**config.mk**
```make
export PLATFORM = asap7
export DESIGN_NAME = gemm_c_drain
export DESIGN_NICKNAME = d
export VERILOG_FILES = /design/src/rtl/gemm_pkg.sv /design/src/rtl/gemm_word_serializer.sv /design/src/rtl/gemm_c_drain.sv
export SDC_FILE = /design/constraint.sdc
export NUM_CORES = 1
export LEC_CHECK = 0
export ABC_AREA = 1
export BUFFER_PORTS_ARGS = -buffer_cell BUFx4_ASAP7_75t_R
export CORE_MARGIN = 0.5
export CORE_UTILIZATION = 40
export CORNER = TC
export DETAILED_ROUTE_END_ITERATION = 8
export GPL_TIMING_DRIVEN = 1
export SYNTH_ARGS = -nofsm -noshare
export SYNTH_HDL_FRONTEND = slang
export SYNTH_SLANG_ARGS = --single-unit
```
**constraint.sdc**
```tcl
# times in ps, capacitances in fF
create_clock -name clk -period 918 [get_ports clk]
set_input_delay 183.6 -clock clk [delete_from_list [all_inputs] [get_ports clk]]
set_output_delay 183.6 -clock clk [all_outputs]
set_load 1 [all_outputs]
```
**src/rtl/gemm_pkg.sv**
```systemverilog
`default_nettype none
// ============================================================================
// gemm_pkg -- shared types and constants for the GEMM result-drain path
// Revision: 1.0
// ============================================================================
package gemm_pkg;

   localparam int WORD_W     = 128;
   localparam int WORD_LANES = 4;

   typedef logic [7:0] dim_t;

   typedef enum logic [2:0] {
      IDLE  = 3'd0,
      FETCH = 3'd1,
      LOAD  = 3'd2,
      EMIT  = 3'd3,
      DONE  = 3'd4
   } state_e;

endpackage
`default_nettype wire

```
**src/rtl/gemm_word_serializer.sv**
```systemverilog
`default_nettype none
// ============================================================================
// gemm_word_serializer -- holds one C-memory word and streams its lanes out
// Revision: 1.0
// ============================================================================
module gemm_word_serializer
   import gemm_pkg::*;
#(
   parameter int ELEM_W = 32,
   parameter int LANES  = WORD_LANES,
   parameter int LW     = $clog2(LANES + 1)
) (
   input  logic              clk,
   input  logic              reset_n,
   input  logic              load_i,
   input  logic [WORD_W-1:0] word_i,
   input  logic [LW-1:0]     nlanes_i,
   input  logic              last_word_i,
   input  logic              out_ready_i,
   output logic              out_valid_o,
   output logic [ELEM_W-1:0] out_data_o,
   output logic              out_last_o,
   output logic              word_done_o
);

   localparam int SW = (LANES > 1) ? $clog2(LANES) : 1;

   logic [WORD_W-1:0] word_q;
   logic [SW-1:0]     lane_q;
   logic [LW-1:0]     nlanes_q;
   logic              last_word_q;
   logic              valid_q;
   logic              final_lane;
   logic              handshake;
   logic [ELEM_W-1:0] lane_data [LANES];

   for (genvar g = 0; g < LANES; g++) begin : g_lane
      assign lane_data[g] = word_q[g*ELEM_W +: ELEM_W];
   end

   // nlanes_q counts only the lanes that lie inside the matrix
   assign final_lane  = (LW'(lane_q) == nlanes_q - LW'(1));
   assign handshake   = valid_q && out_ready_i;
   assign out_valid_o = valid_q;
   assign out_data_o  = lane_data[lane_q];
   assign out_last_o  = valid_q && last_word_q && final_lane;
   assign word_done_o = handshake && final_lane;

   always_ff @(posedge clk) begin
      if (!reset_n) begin
         word_q      <= '0;
         lane_q      <= '0;
         nlanes_q    <= '0;
         last_word_q <= 1'b0;
         valid_q     <= 1'b0;
      end else if (load_i) begin
         word_q      <= word_i;
         lane_q      <= '0;
         nlanes_q    <= nlanes_i;
         last_word_q <= last_word_i;
         valid_q     <= 1'b1;
      end else if (handshake) begin
         if (final_lane) begin
            valid_q <= 1'b0;
         end else begin
            lane_q <= lane_q + SW'(1);
         end
      end
   end

endmodule
`default_nettype wire

```
**src/rtl/gemm_c_drain.sv**
```systemverilog
`default_nettype none
// ============================================================================
// gemm_c_drain -- reads a row-major result matrix from C memory and streams it
// Revision: 1.0
// ============================================================================
module gemm_c_drain
   import gemm_pkg::*;
#(
   parameter int ADDR_WIDTH = 16,
   parameter int ELEM_W     = 32,
   parameter int LANES      = WORD_LANES
) (
   input  logic                  clk,
   input  logic                  reset_n,
   input  logic                  start,
   input  logic [7:0]            M_dimmension,
   input  logic [7:0]            N_dimmension,
   input  logic [ADDR_WIDTH-1:0] base_addr_C,
   output logic                  read_enable_C,
   output logic [ADDR_WIDTH-1:0] address_C,
   input  logic [WORD_W-1:0]     data_out_C,
   output logic                  out_valid,
   input  logic                  out_ready,
   output logic [ELEM_W-1:0]     out_data,
   output logic                  out_last,
   output logic                  busy,
   output logic                  done
);

   localparam int LW = $clog2(LANES + 1);

   state_e                state_q, state_d;
   dim_t                  m_q, n_q, row_q, wcol_q;
   logic [ADDR_WIDTH-1:0] addr_q;
   logic [9:0]            col_base;
   logic [9:0]            cols_left;
   logic                  row_end;
   logic                  mat_end;
   logic [LW-1:0]         nlanes;
   logic                  load;
   logic                  word_done;

   // Lanes past column N-1 in a row's final word are trimmed via nlanes
   assign col_base  = {2'b00, wcol_q} * 10'(LANES);
   assign cols_left = {2'b00, n_q} - col_base;
   assign row_end   = (cols_left <= 10'(LANES));
   assign mat_end   = row_end && (row_q == m_q - 8'd1);
   assign nlanes    = row_end ? cols_left[LW-1:0] : LW'(LANES);

   always_comb begin
      state_d = state_q;
      load    = 1'b0;
      unique case (state_q)
         IDLE: begin
            if (start) begin
               state_d = (M_dimmension == 8'd0 || N_dimmension == 8'd0) ? DONE : FETCH;
            end
         end
         FETCH: state_d = LOAD;
         LOAD: begin
            load    = 1'b1;
            state_d = EMIT;
         end
         EMIT: begin
            if (word_done) begin
               state_d = mat_end ? DONE : FETCH;
            end
         end
         DONE:    state_d = IDLE;
         default: state_d = IDLE;
      endcase
   end

   always_ff @(posedge clk) begin
      if (!reset_n) begin
         state_q <= IDLE;
         m_q     <= '0;
         n_q     <= '0;
         row_q   <= '0;
         wcol_q  <= '0;
         addr_q  <= '0;
      end else begin
         state_q <= state_d;
         if (state_q == IDLE && start) begin
            m_q    <= M_dimmension;
            n_q    <= N_dimmension;
            row_q  <= '0;
            wcol_q <= '0;
            addr_q <= base_addr_C;
         end else if (word_done) begin
            addr_q <= addr_q + ADDR_WIDTH'(1);
            if (row_end) begin
               wcol_q <= '0;
               row_q  <= row_q + 8'd1;
            end else begin
               wcol_q <= wcol_q + 8'd1;
            end
         end
      end
   end

   assign read_enable_C = (state_q == FETCH);
   assign address_C     = addr_q;
   assign busy          = (state_q == FETCH) || (state_q == LOAD) || (state_q == EMIT);
   assign done          = (state_q == DONE);

   gemm_word_serializer #(
      .ELEM_W (ELEM_W),
      .LANES  (LANES),
      .LW     (LW)
   ) u_ser (
      .clk         (clk),
      .reset_n     (reset_n),
      .load_i      (load),
      .word_i      (data_out_C),
      .nlanes_i    (nlanes),
      .last_word_i (mat_end),
      .out_ready_i (out_ready),
      .out_valid_o (out_valid),
      .out_data_o  (out_data),
      .out_last_o  (out_last),
      .word_done_o (word_done)
   );

endmodule
`default_nettype wire
```
==> results of run 1 <==
final cells by class:
class	count	area, um^2	area share (%)
Multi-Input combinational cell	636	70.9	42.3
Sequential cell	186	54.3	32.3
Clock inverter	6	1.05	0.625
Inverter	199	8.91	5.31
Tap cell	136	3.97	2.36
Timing Repair Buffer	224	22.8	13.6
Clock buffer	26	5.93	3.54
critical path, stage by stage, from the launching register on:
cell	delay, ps
DFFHQNx2	63
BUFx3	69
XOR2x2	57
NAND3x1	11
AOI21x1	32
AND3x1	35
BUFx4	26
synth_stat cells:
library cell | instances | area [um^2]
AOI22x1 | 11 | 1.60
NAND2x1 | 85 | 7.44
NOR2x1 | 35 | 3.06
OA211x2 | 8 | 0.933
NAND3x1 | 17 | 2.73
XOR2x1 | 2 | 0.350
OAI22x1 | 3 | 0.437
AO22x1 | 128 | 16.8
INVx1 | 191 | 8.35
NOR2x2 | 11 | 1.60
BUFx4f | 1 | 0.117
BUFx3 | 1 | 0.0875
AO32x1 | 1 | 0.117
AND3x1 | 17 | 1.49
XNOR2x1 | 1 | 0.175
OR2x2 | 1 | 0.0875
INVx3 | 2 | 0.146
DFFHQNx1 | 186 | 54.2
OA21x2 | 31 | 3.16
OR3x1 | 10 | 0.875
NAND2x2 | 3 | 0.437
AOI211x1 | 1 | 0.175
OR4x1 | 5 | 0.510
XNOR2x2 | 6 | 0.962
FAx1 | 1 | 0.204
INVx5 | 1 | 0.102
BUFx6f | 3 | 0.437
OAI21x1 | 19 | 2.22
AO21x1 | 139 | 12.2
INVx2 | 5 | 0.292
AND5x1 | 1 | 0.117
AND2x2 | 14 | 1.22
XOR2x2 | 43 | 6.90
AOI21x1 | 39 | 4.55
BUFx2 | 61 | 4.45
NOR3x1 | 4 | 0.642
worst paths after layout:
| check | startpoint | endpoint | slack, ps | cells after the start |
|---|---|---|---|---|
| worst max-delay path | u_ser.lane_q[1] | out_last | 352 | 6 |
| worst min-delay path | u_ser.nlanes_q[1] | u_ser.nlanes_q[1] | 66 | 1 |
| worst max register to register | u_ser.lane_q[1] | address_C[12] | 464 | 11 |
| worst min register to register | u_ser.nlanes_q[1] | u_ser.nlanes_q[1] | 66 | 1 |
cell families after synthesis:
family | count (synthesis)
buf+inv | 265
fa+ha+maj | 1
flops | 186
simple gates | 203
xor+xnor | 52
compound gates | 380
flip-flops by register name (all words and copies together) (netlist names):
| signal | cells |
|---|---|
| state_q | 3 |
| u_ser.word_q | 128 |
| row_q | 8 |
| m_q | 8 |
| u_ser.out_valid_o | 1 |
| u_ser.lane_q | 2 |
| u_ser.last_word_q | 1 |
| wcol_q | 8 |
| u_ser.nlanes_q | 3 |
| address_C | 16 |
| n_q | 8 |
report_power, final:
| part | internal (uW) | switching (uW) | total, uW |
|---|---|---|---|
| registers | 336 | 36.3 | 373 |
| clock network | 141 | 95.4 | 236 |
| logic | 175 | 181 | 356 |
layer usage:
metal	vias to the layer above	wire [um]	track usage, %
M7	-	0	0
M5	4	119	2.91
M1	3948	-	-
M3	456	1320	16.8
M2	5212	1350	24.4
M6	0	0	0
M4	118	234	3.04
per-stage QoR:
step | cells | instance area (um^2) | utilization [%] | setup WS [ps] | power (uW)
6_report | 1413 | 168 | 49.2 | 352 | 965
5_1_grt | 1413 | 168 | 49.2 | 328 | 998
4_1_cts | 1413 | 168 | 49.2 | 338 | 971
3_5_place_dp | 1381 | 161 | 47.2 | 426 | 740
3_3_place_gp | 1381 | 161 | 47.2 | 426 | 739
2_1_floorplan | 1087 | 139 | - | 526 | 670
==> results.tsv, run 1 <==
stage	metric	value	unit
floorplanning	coreArea	341	um^2
route	firstDrtPassIters	4	
finish	diodes	0	
synth	seq_area_frac_synth	39.0	%
sta	worst_slew_pin_slew	303	ps
route	first_iter_violations	179	
sta	fin_crit	566	ps
finish	area_growth	20.6	%
synth	synth-simple-area-share	14.5	%
sta	fmaxAchievable	1.77	GHz
clocking	htreeDepth	4	
worst_setup_path	endpoint_kind	output port	
synth	synth-seq-cells	186	
finish	num-fill-cells	1722	
clocking	ctsResizeCount	0	
clocking	cts_root_buf	BUFx4	
route	post_drt_wl_per_cell	2.14	um
route	ant_nets	0	
grt	grt_usage	9.57	%
power	ir_drop	2.54	mV
floorplanning	io_pins	217	
finish	final_cell_mix	217 x BUFx4, 190 x INVx1, 185 x DFFHQNx1, 139 x AO21x1, 128 x AO22x1	
placed_design	dp_hpwl	2100	um
floorplanning	rows	68	
floorplanning	die_width	19.7	um
power	leakagePower	0.155	uW
sta	slew_violations	0	
synth	synthXorXnorAreaFrac	6.02	%
clocking	cts_sinks	186	
sta	fin_crit_sh	61.7	%
status	outcome	complete, no violations	
grt	grt_max_degree	133	
synth	synthCells	1087	
sta	setup_viol	0	
run	maxCapViolations	0	
sta	final.setup.tns	0	ps
floorplanning	die_y	19.7	um
synth	netlist_area	139	um^2
sta	skew	5.80	ps
route	drc	0	
route	viasPerCell	6.89	
placed_design	portBuffers	216	
synth	synth_compound_area_share	30.3	%
placed_design	gp_congestion	0.549	
clocking	cts_buffers	17	
floorplanning	dieArea	386	um^2
finish	layout.nets	1429	
synth	synth_comb_area_leader	compound AO/OA/AOI/OAI gates	
grt	grt_pass1_vias	9075	
worst_setup_path	crit_fanout	66	
finish	final_common_cell	BUFx4	
worst_setup_path	start_kind	register	
power	power.density	5750	nW/um^2
synth	synth_cell_types	36	
grt	grt-ovfl-total	0	
worst_setup_path	crit_type	register to output port	
grt	grt_pass1_wl	4700	um
worst_setup_path	arrival	383	ps
clocking	hold_buffers	0	
synth	yosysWarningCount	1	
floorplanning	start_util	40.8	%
hold_path	hold_path.class	register to register	
synth	synth_fa_ha_area_share	0.147	%
clocking	clock_latency	87	ps
route	totalWireLength	3020	um
clocking	cts_tree	done	
sta	rsz0062_at_grt	false	
worst_setup_path	required	734	ps
sta	timing_hold_violations_final	0	
synth	synth.avg_cell_area	0.128	um^2
clocking	cts_setup_buffers	0	
route	via_count	9738	
clocking	clk_pin_slew	19	ps
synth	synth_fp_nets	1252	
finish	drive_above_1_share	30.0	%
sta	relSlewSlack	5.33	%
clocking	clk_path_buf_depth	2	
sta	holdWs	65.8	ps
No activity file was read; power rests on OpenSTA's default activity.
==> inputs of run 2 (changes only) <==
clock period = 550 ps   (was 918 ps; I/O delays follow)
==> results.tsv, run 2 (synthesis gave the netlist of run 1 again) <==
stage	metric	value	unit
finish	final_common_cell	BUFx4	
sta	setup_viol	0	
clocking	htreeDepth	4	
worst_setup_path	required	440	ps
finish	drive_above_1_share	30.0	%
power	power.density	9400	nW/um^2
hold_path	hold_path.class	primary input to register	
worst_setup_path	crit_fanout	66	
clocking	cts_tree	done	
sta	slew_violations	0	
clocking	ctsResizeCount	0	
grt	grt-ovfl-total	0	
floorplanning	die_width	19.7	um
route	firstDrtPassIters	3	
floorplanning	io_pins	217	
placed_design	dp_hpwl	2100	um
sta	fmaxAchievable	2.05	GHz
worst_setup_path	path_cells	BUFx3 > XOR2x2 > NAND3x1 > AOI21x1 > AND3x1 > BUFx4	
clocking	cts_setup_buffers	0	
worst_setup_path	cp.buffers_inverters	2	
route	ant_nets	0	
finish	final_cell_mix	217 x BUFx4, 190 x INVx1, 185 x DFFHQNx1, 139 x AO21x1, 128 x AO22x1	
worst_setup_path	path_delay_family	buffers and inverters	
route	totalWireLength	3010	um
sta	worst_slew_pin_slew	218	ps
worst_setup_path	arrival	377	ps
floorplanning	dieArea	386	um^2
sta	timing_hold_violations_final	0	
floorplanning	start_util	40.8	%
finish	largest_reg_flops	128	
sta	relSlewSlack	31.9	%
grt	grt_max_degree	94	
finish	largest_register	u_ser.word_q	
route	post_drt_wl_per_cell	2.13	um
floorplanning	die_y	19.7	um
floorplanning	rows	68	
sta	holdWs	47.9	ps
finish	diodes	0	
power	leakagePower	0.154	uW
grt	grt_usage	9.58	%
worst_setup_path	crit_type	register to output port	
clocking	clock_latency	87	ps
sta	rsz0062_at_grt	false	
grt	grt_pass1_vias	9281	
floorplanning	coreArea	341	um^2
finish	area_growth	20.1	%
route	drc	0	
clocking	cts_buffers	17	
finish	layout.nets	1430	
clocking	hold_buffers	0	
finish	num-fill-cells	1721	
status	outcome	complete, no violations	
sta	skew	6.06	ps
clocking	cts_root_buf	BUFx4	
finish	fin_util	49.0	%
route	viasPerCell	6.87	
route	via_count	9721	
grt	grt_pass1_wl	4740	um
worst_setup_path	start_kind	register	
clocking	clk_pin_slew	19	ps
clocking	clk_path_buf_depth	2	
clocking	cts_sinks	186	
run	maxCapViolations	0	
worst_setup_path	slowest_delay	64	ps
placed_design	gp_congestion	0.548	
route	first_iter_violations	147	
placed_design	portBuffers	216	
sta	final.setup.tns	0	ps
worst_setup_path	endpoint_kind	output port	
worst_setup_path	cp_slowest_cell	DFFHQNx2	
sta	fin_crit_sh	88.5	%
sta	fin_crit	487	ps
power	ir_drop	3.14	mV
[run 2: cell types whose count changed in the layout (fill, tap and decap cells not counted), sizes merged]
cell,change
INV,+2
BUF,-1
[run 2: final cells by class]
| type | instances | area [um^2] | share of cell area (%) |
|---|---|---|---|
| Clock inverter | 8 | 1.24 | 0.741 |
| Sequential cell | 186 | 54.3 | 32.5 |
| Timing Repair Buffer | 225 | 22.9 | 13.7 |
| Multi-Input combinational cell | 636 | 70.9 | 42.4 |
| Inverter | 199 | 8.91 | 5.33 |
| Tap cell | 136 | 3.97 | 2.37 |
| Clock buffer | 24 | 4.91 | 2.94 |
[run 2: per-stage QoR]
step | cells | area, um^2 | setup WS [ps] | total power [uW]
detailed placement | 1382 | 161 | 98.0 | 1230
finish | 1414 | 167 | 63.3 | 1570
floorplan | 1087 | 139 | 158 | 1120
global route | 1414 | 167 | 37.9 | 1630
CTS | 1414 | 167 | 41.5 | 1580
global placement | 1382 | 161 | 101 | 1230
[run 2: path summary, 6_finish.rpt]
kind | slack, ps | from | cells after the start | to
worst min register to register | 66 | u_ser.nlanes_q[1] | 1 | u_ser.nlanes_q[1]
worst max register to register | 103 | wcol_q[0] | 13 | row_q[1]
worst min-delay path | 48 | data_out_C[93] | 2 | u_ser.word_q[93]
worst max-delay path | 63 | u_ser.lane_q[1] | 6 | out_last
[run 2: per-layer routing]
layer / vias to the layer above / wire, um / global-route usage, %
M1: 3950 / - / -
M2: 5190 / 1310 / 23.4
M3: 466 / 1340 / 17.4
M4: 115 / 262 / 3.68
M5: 0 / 106 / 2.69
M6: 0 / 0 / 0
M7: - / 0 / 0
[run 2: report_power, final]
part / leakage (uW) / switching, uW / internal, uW
sequential: 0.0412 / 59.9 / 561
combinational: 0.104 / 302 / 293
clock: 0.00836 / 161 / 194
==> inputs of run 3 (changes only) <==
ABC_AREA = default   (was 1)
CORE_UTILIZATION = 50   (was 40)
PLACE_DENSITY = 0.75   (was default)
==> results.tsv, run 3 <==
stage	metric	value	unit
power	leakagePower	0.164	uW
worst_setup_path	critPathLaunch	u_ser.lane_q[0]	
clocking	cts_root_buf	BUFx4	
route	via_count	10600	
sta	skew	6.11	ps
finish	area_growth	19.0	%
hold_path	min_from	u_ser.last_word_q	
finish	drive_above_1_share	47.7	%
power	power.net_switching	344	uW
power	pwr-share-comb	26.6	%
hold_path	min_delay_worst_endpoint	u_ser.last_word_q	
sta	rsz0062_at_grt	false	
synth	synth_cell_types	36	
synth	synth_top_area_share	38.7	%
route	drc	0	
power	ir_drop	3.05	mV
route	totalWireLength	3210	um
finish	diodes	0	
clocking	cts_sinks	186	
hold_path	hold_path.class	register to register	
clocking	htreeDepth	4	
power	power.density	7040	nW/um^2
power	pwr-share-seq	44.1	%
synth	synth_ff_type	DFFHQNx1	
placed_design	dpl.cell_count	1351	
finish	layout.nets	1413	
power	p_int	829	uW
status	violations	max-slew violations	
synth	synth_largest_area_cell	DFFHQNx1	
sta	fin_crit	524	ps
status	outcome	complete, but fails checks	
finish	largest_register	u_ser.word_q	
floorplanning	io_pins	217	
power	p_clk_share	29.2	%
grt	grt_usage	12.2	%
synth	yosys-top-cells-area	DFFHQNx1 39%, OA211x2 16%, NAND2x1 9.5%	
synth	synthArstFlopShare	0	%
clocking	cts_buffers	17	
synth	synthCells	1091	
worst_setup_path	start_kind	register	
grt	grt_pass1_vias	9536	
placed_design	gp_congestion	0.563	
placed_design	dp_hpwl	2300	um
sta	fmaxAchievable	1.91	GHz
synth	seq_area_frac_synth	38.7	%
worst_setup_path	required	440	ps
synth	netlist_area	140	um^2
finish	fin_util	60.6	%
sta	fin_crit_sh	95.2	%
worst_setup_path	reg2regPathDepth	11	
sta	relSlewSlack	-10.4	%
synth	synth_most_common_cell	OA211x2	
worst_setup_path	crit_type	register to output port	
finish	num-fill-cells	1402	
synth	synth-seq-cells	186	
power	p_total	1170	uW
synth	synth.avg_cell_area	0.128	um^2
clocking	cts_tree	done	
route	firstDrtPassIters	4	
run	maxCapViolations	0	
worst_setup_path	arrival	414	ps
sta	timing_hold_violations_final	0	
route	first_iter_violations	374	
worst_setup_path	r2r-start	wcol_q[0]	
hold_path	hold_path_depth	1	
route	viasPerCell	7.67	
sta	setup_viol	0	
placed_design	portBuffers	216	
floorplanning	start_util	50.9	%
finish	final_cell_mix	217 x BUFx4, 187 x OA211x2, 185 x DFFHQNx1, 152 x NAND2x1, 84 x INVx1	
floorplanning	dieArea	314	um^2
worst_setup_path	r2r_slack	102	ps
worst_setup_path	crit_fanout	65	
clocking	hold_buffers	0	
synth	synth_fp_nets	1256	
finish	instances_no_fill	1383	
sta	worst_slew_pin_slew	353	ps
sta	final.setup.tns	0	ps
synth	yosysWarningCount	1	
sta	slew_violations	71	
finish	final_common_cell	BUFx4	
worst_setup_path	reg2reg_to	row_q[3]	
clocking	clock_latency	86	ps
synth	ys_top_cells_by_count	187 x OA211x2, 186 x DFFHQNx1, 152 x NAND2x1	
floorplanning	die_y	17.7	um
finish	largest_reg_flops	128	
clocking	clk_path_buf_depth	2	
grt	grt_pass1_wl	4940	um
floorplanning	coreArea	275	um^2
floorplanning	die_width	17.7	um
grt	grt_max_degree	117	
worst_setup_path	endpoint_kind	output port	
power	p_sw_share	29.3	%
grt	grt-ovfl-total	0	
route	post_drt_wl_per_cell	2.32	um
clocking	clk_pin_slew	18	ps
route	ant_nets	0	
floorplanning	rows	61	
run 3: changes by cell type after synthesis, sizes merged, moves of 64 or more:
cell,before,now
AO21,139,57
AO22,128,2
INV,199,88
NAND2,88,152
OA211,8,187
OR2,1,80
run 3: kinds of logic (layout without fill, tap and decap cells):
logic type | Yosys count | in the layout | share of synthesized area [%]
AND/OR/NAND/NOR | 366 | 366 | 23.4
buffers and inverters | 177 | 347 | 7.41
XOR/XNOR | 31 | 31 | 3.57
adder cells (fa/ha/maj) | 3 | 3 | 0.333
flip-flops | 186 | 186 | 38.7
AO/OA/AOI/OAI | 328 | 328 | 26.6
run 3: area by class of cell:
| class | count | area, um^2 | area share, % |
|---|---|---|---|
| Clock buffer | 20 | 4.13 | 2.48 |
| Clock inverter | 12 | 2.23 | 1.34 |
| Sequential cell | 186 | 54.3 | 32.6 |
| Tap cell | 122 | 3.56 | 2.13 |
| Inverter | 88 | 3.91 | 2.34 |
| Multi-Input combinational cell | 728 | 75.4 | 45.2 |
| Timing Repair Buffer | 227 | 23.2 | 13.9 |
run 3: what timing repair did:
action / CTS / global route
gates resized for setup: 1 / 0
setup buffers: 0 / 0
setup endpoints to repair: 25 / 0
run 3: critical path, stage by stage, from the launching register on:
cell and delay [ps]:
DFFHQNx3 110, BUFx6f 51, NAND2x1 30, OA211x2 46
AO21x1 23, BUFx4 26
run 3: power groups by stage:
stage / logic, uW / clock network [uW] / registers [uW]
after floorplan: 233 / 0 / 526
after global placement: 308 / 0 / 533
after detailed placement: 308 / 0 / 533
after CTS: 310 / 345 / 519
after global routing: 325 / 357 / 520
final: 313 / 343 / 518
run 3: metal layers:
layer / up-vias / wire, um / global-route usage, %
M7: - / 0 / 0
M6: 0 / 0 / 0
M5: 0 / 94 / 3.02
M4: 121 / 315 / 3.68
M3: 668 / 1570 / 24.4
M2: 5720 / 1230 / 28.4
M1: 4092 / - / -
run 3: metrics by stage:
stage	instance area [um^2]	worst slack [ps]	hold WS (ps)
after floorplan	140	134	49.9
after global placement	160	98.1	51.4
after detailed placement	160	90.8	52.2
after CTS	167	37.4	52.2
after global routing	167	20.3	55.1
final	167	26.3	52.2
run 3: worst max-delay path by stage:
stage / endpoint / slack, ps
6_report: out_data[7] / 26
5_1_grt: out_data[20] / 20
4_1_cts: out_data[28] / 37
3_5_place_dp: out_data[11] / 91
3_3_place_gp: out_data[12] / 98
2_1_floorplan: row_q[5] / 134
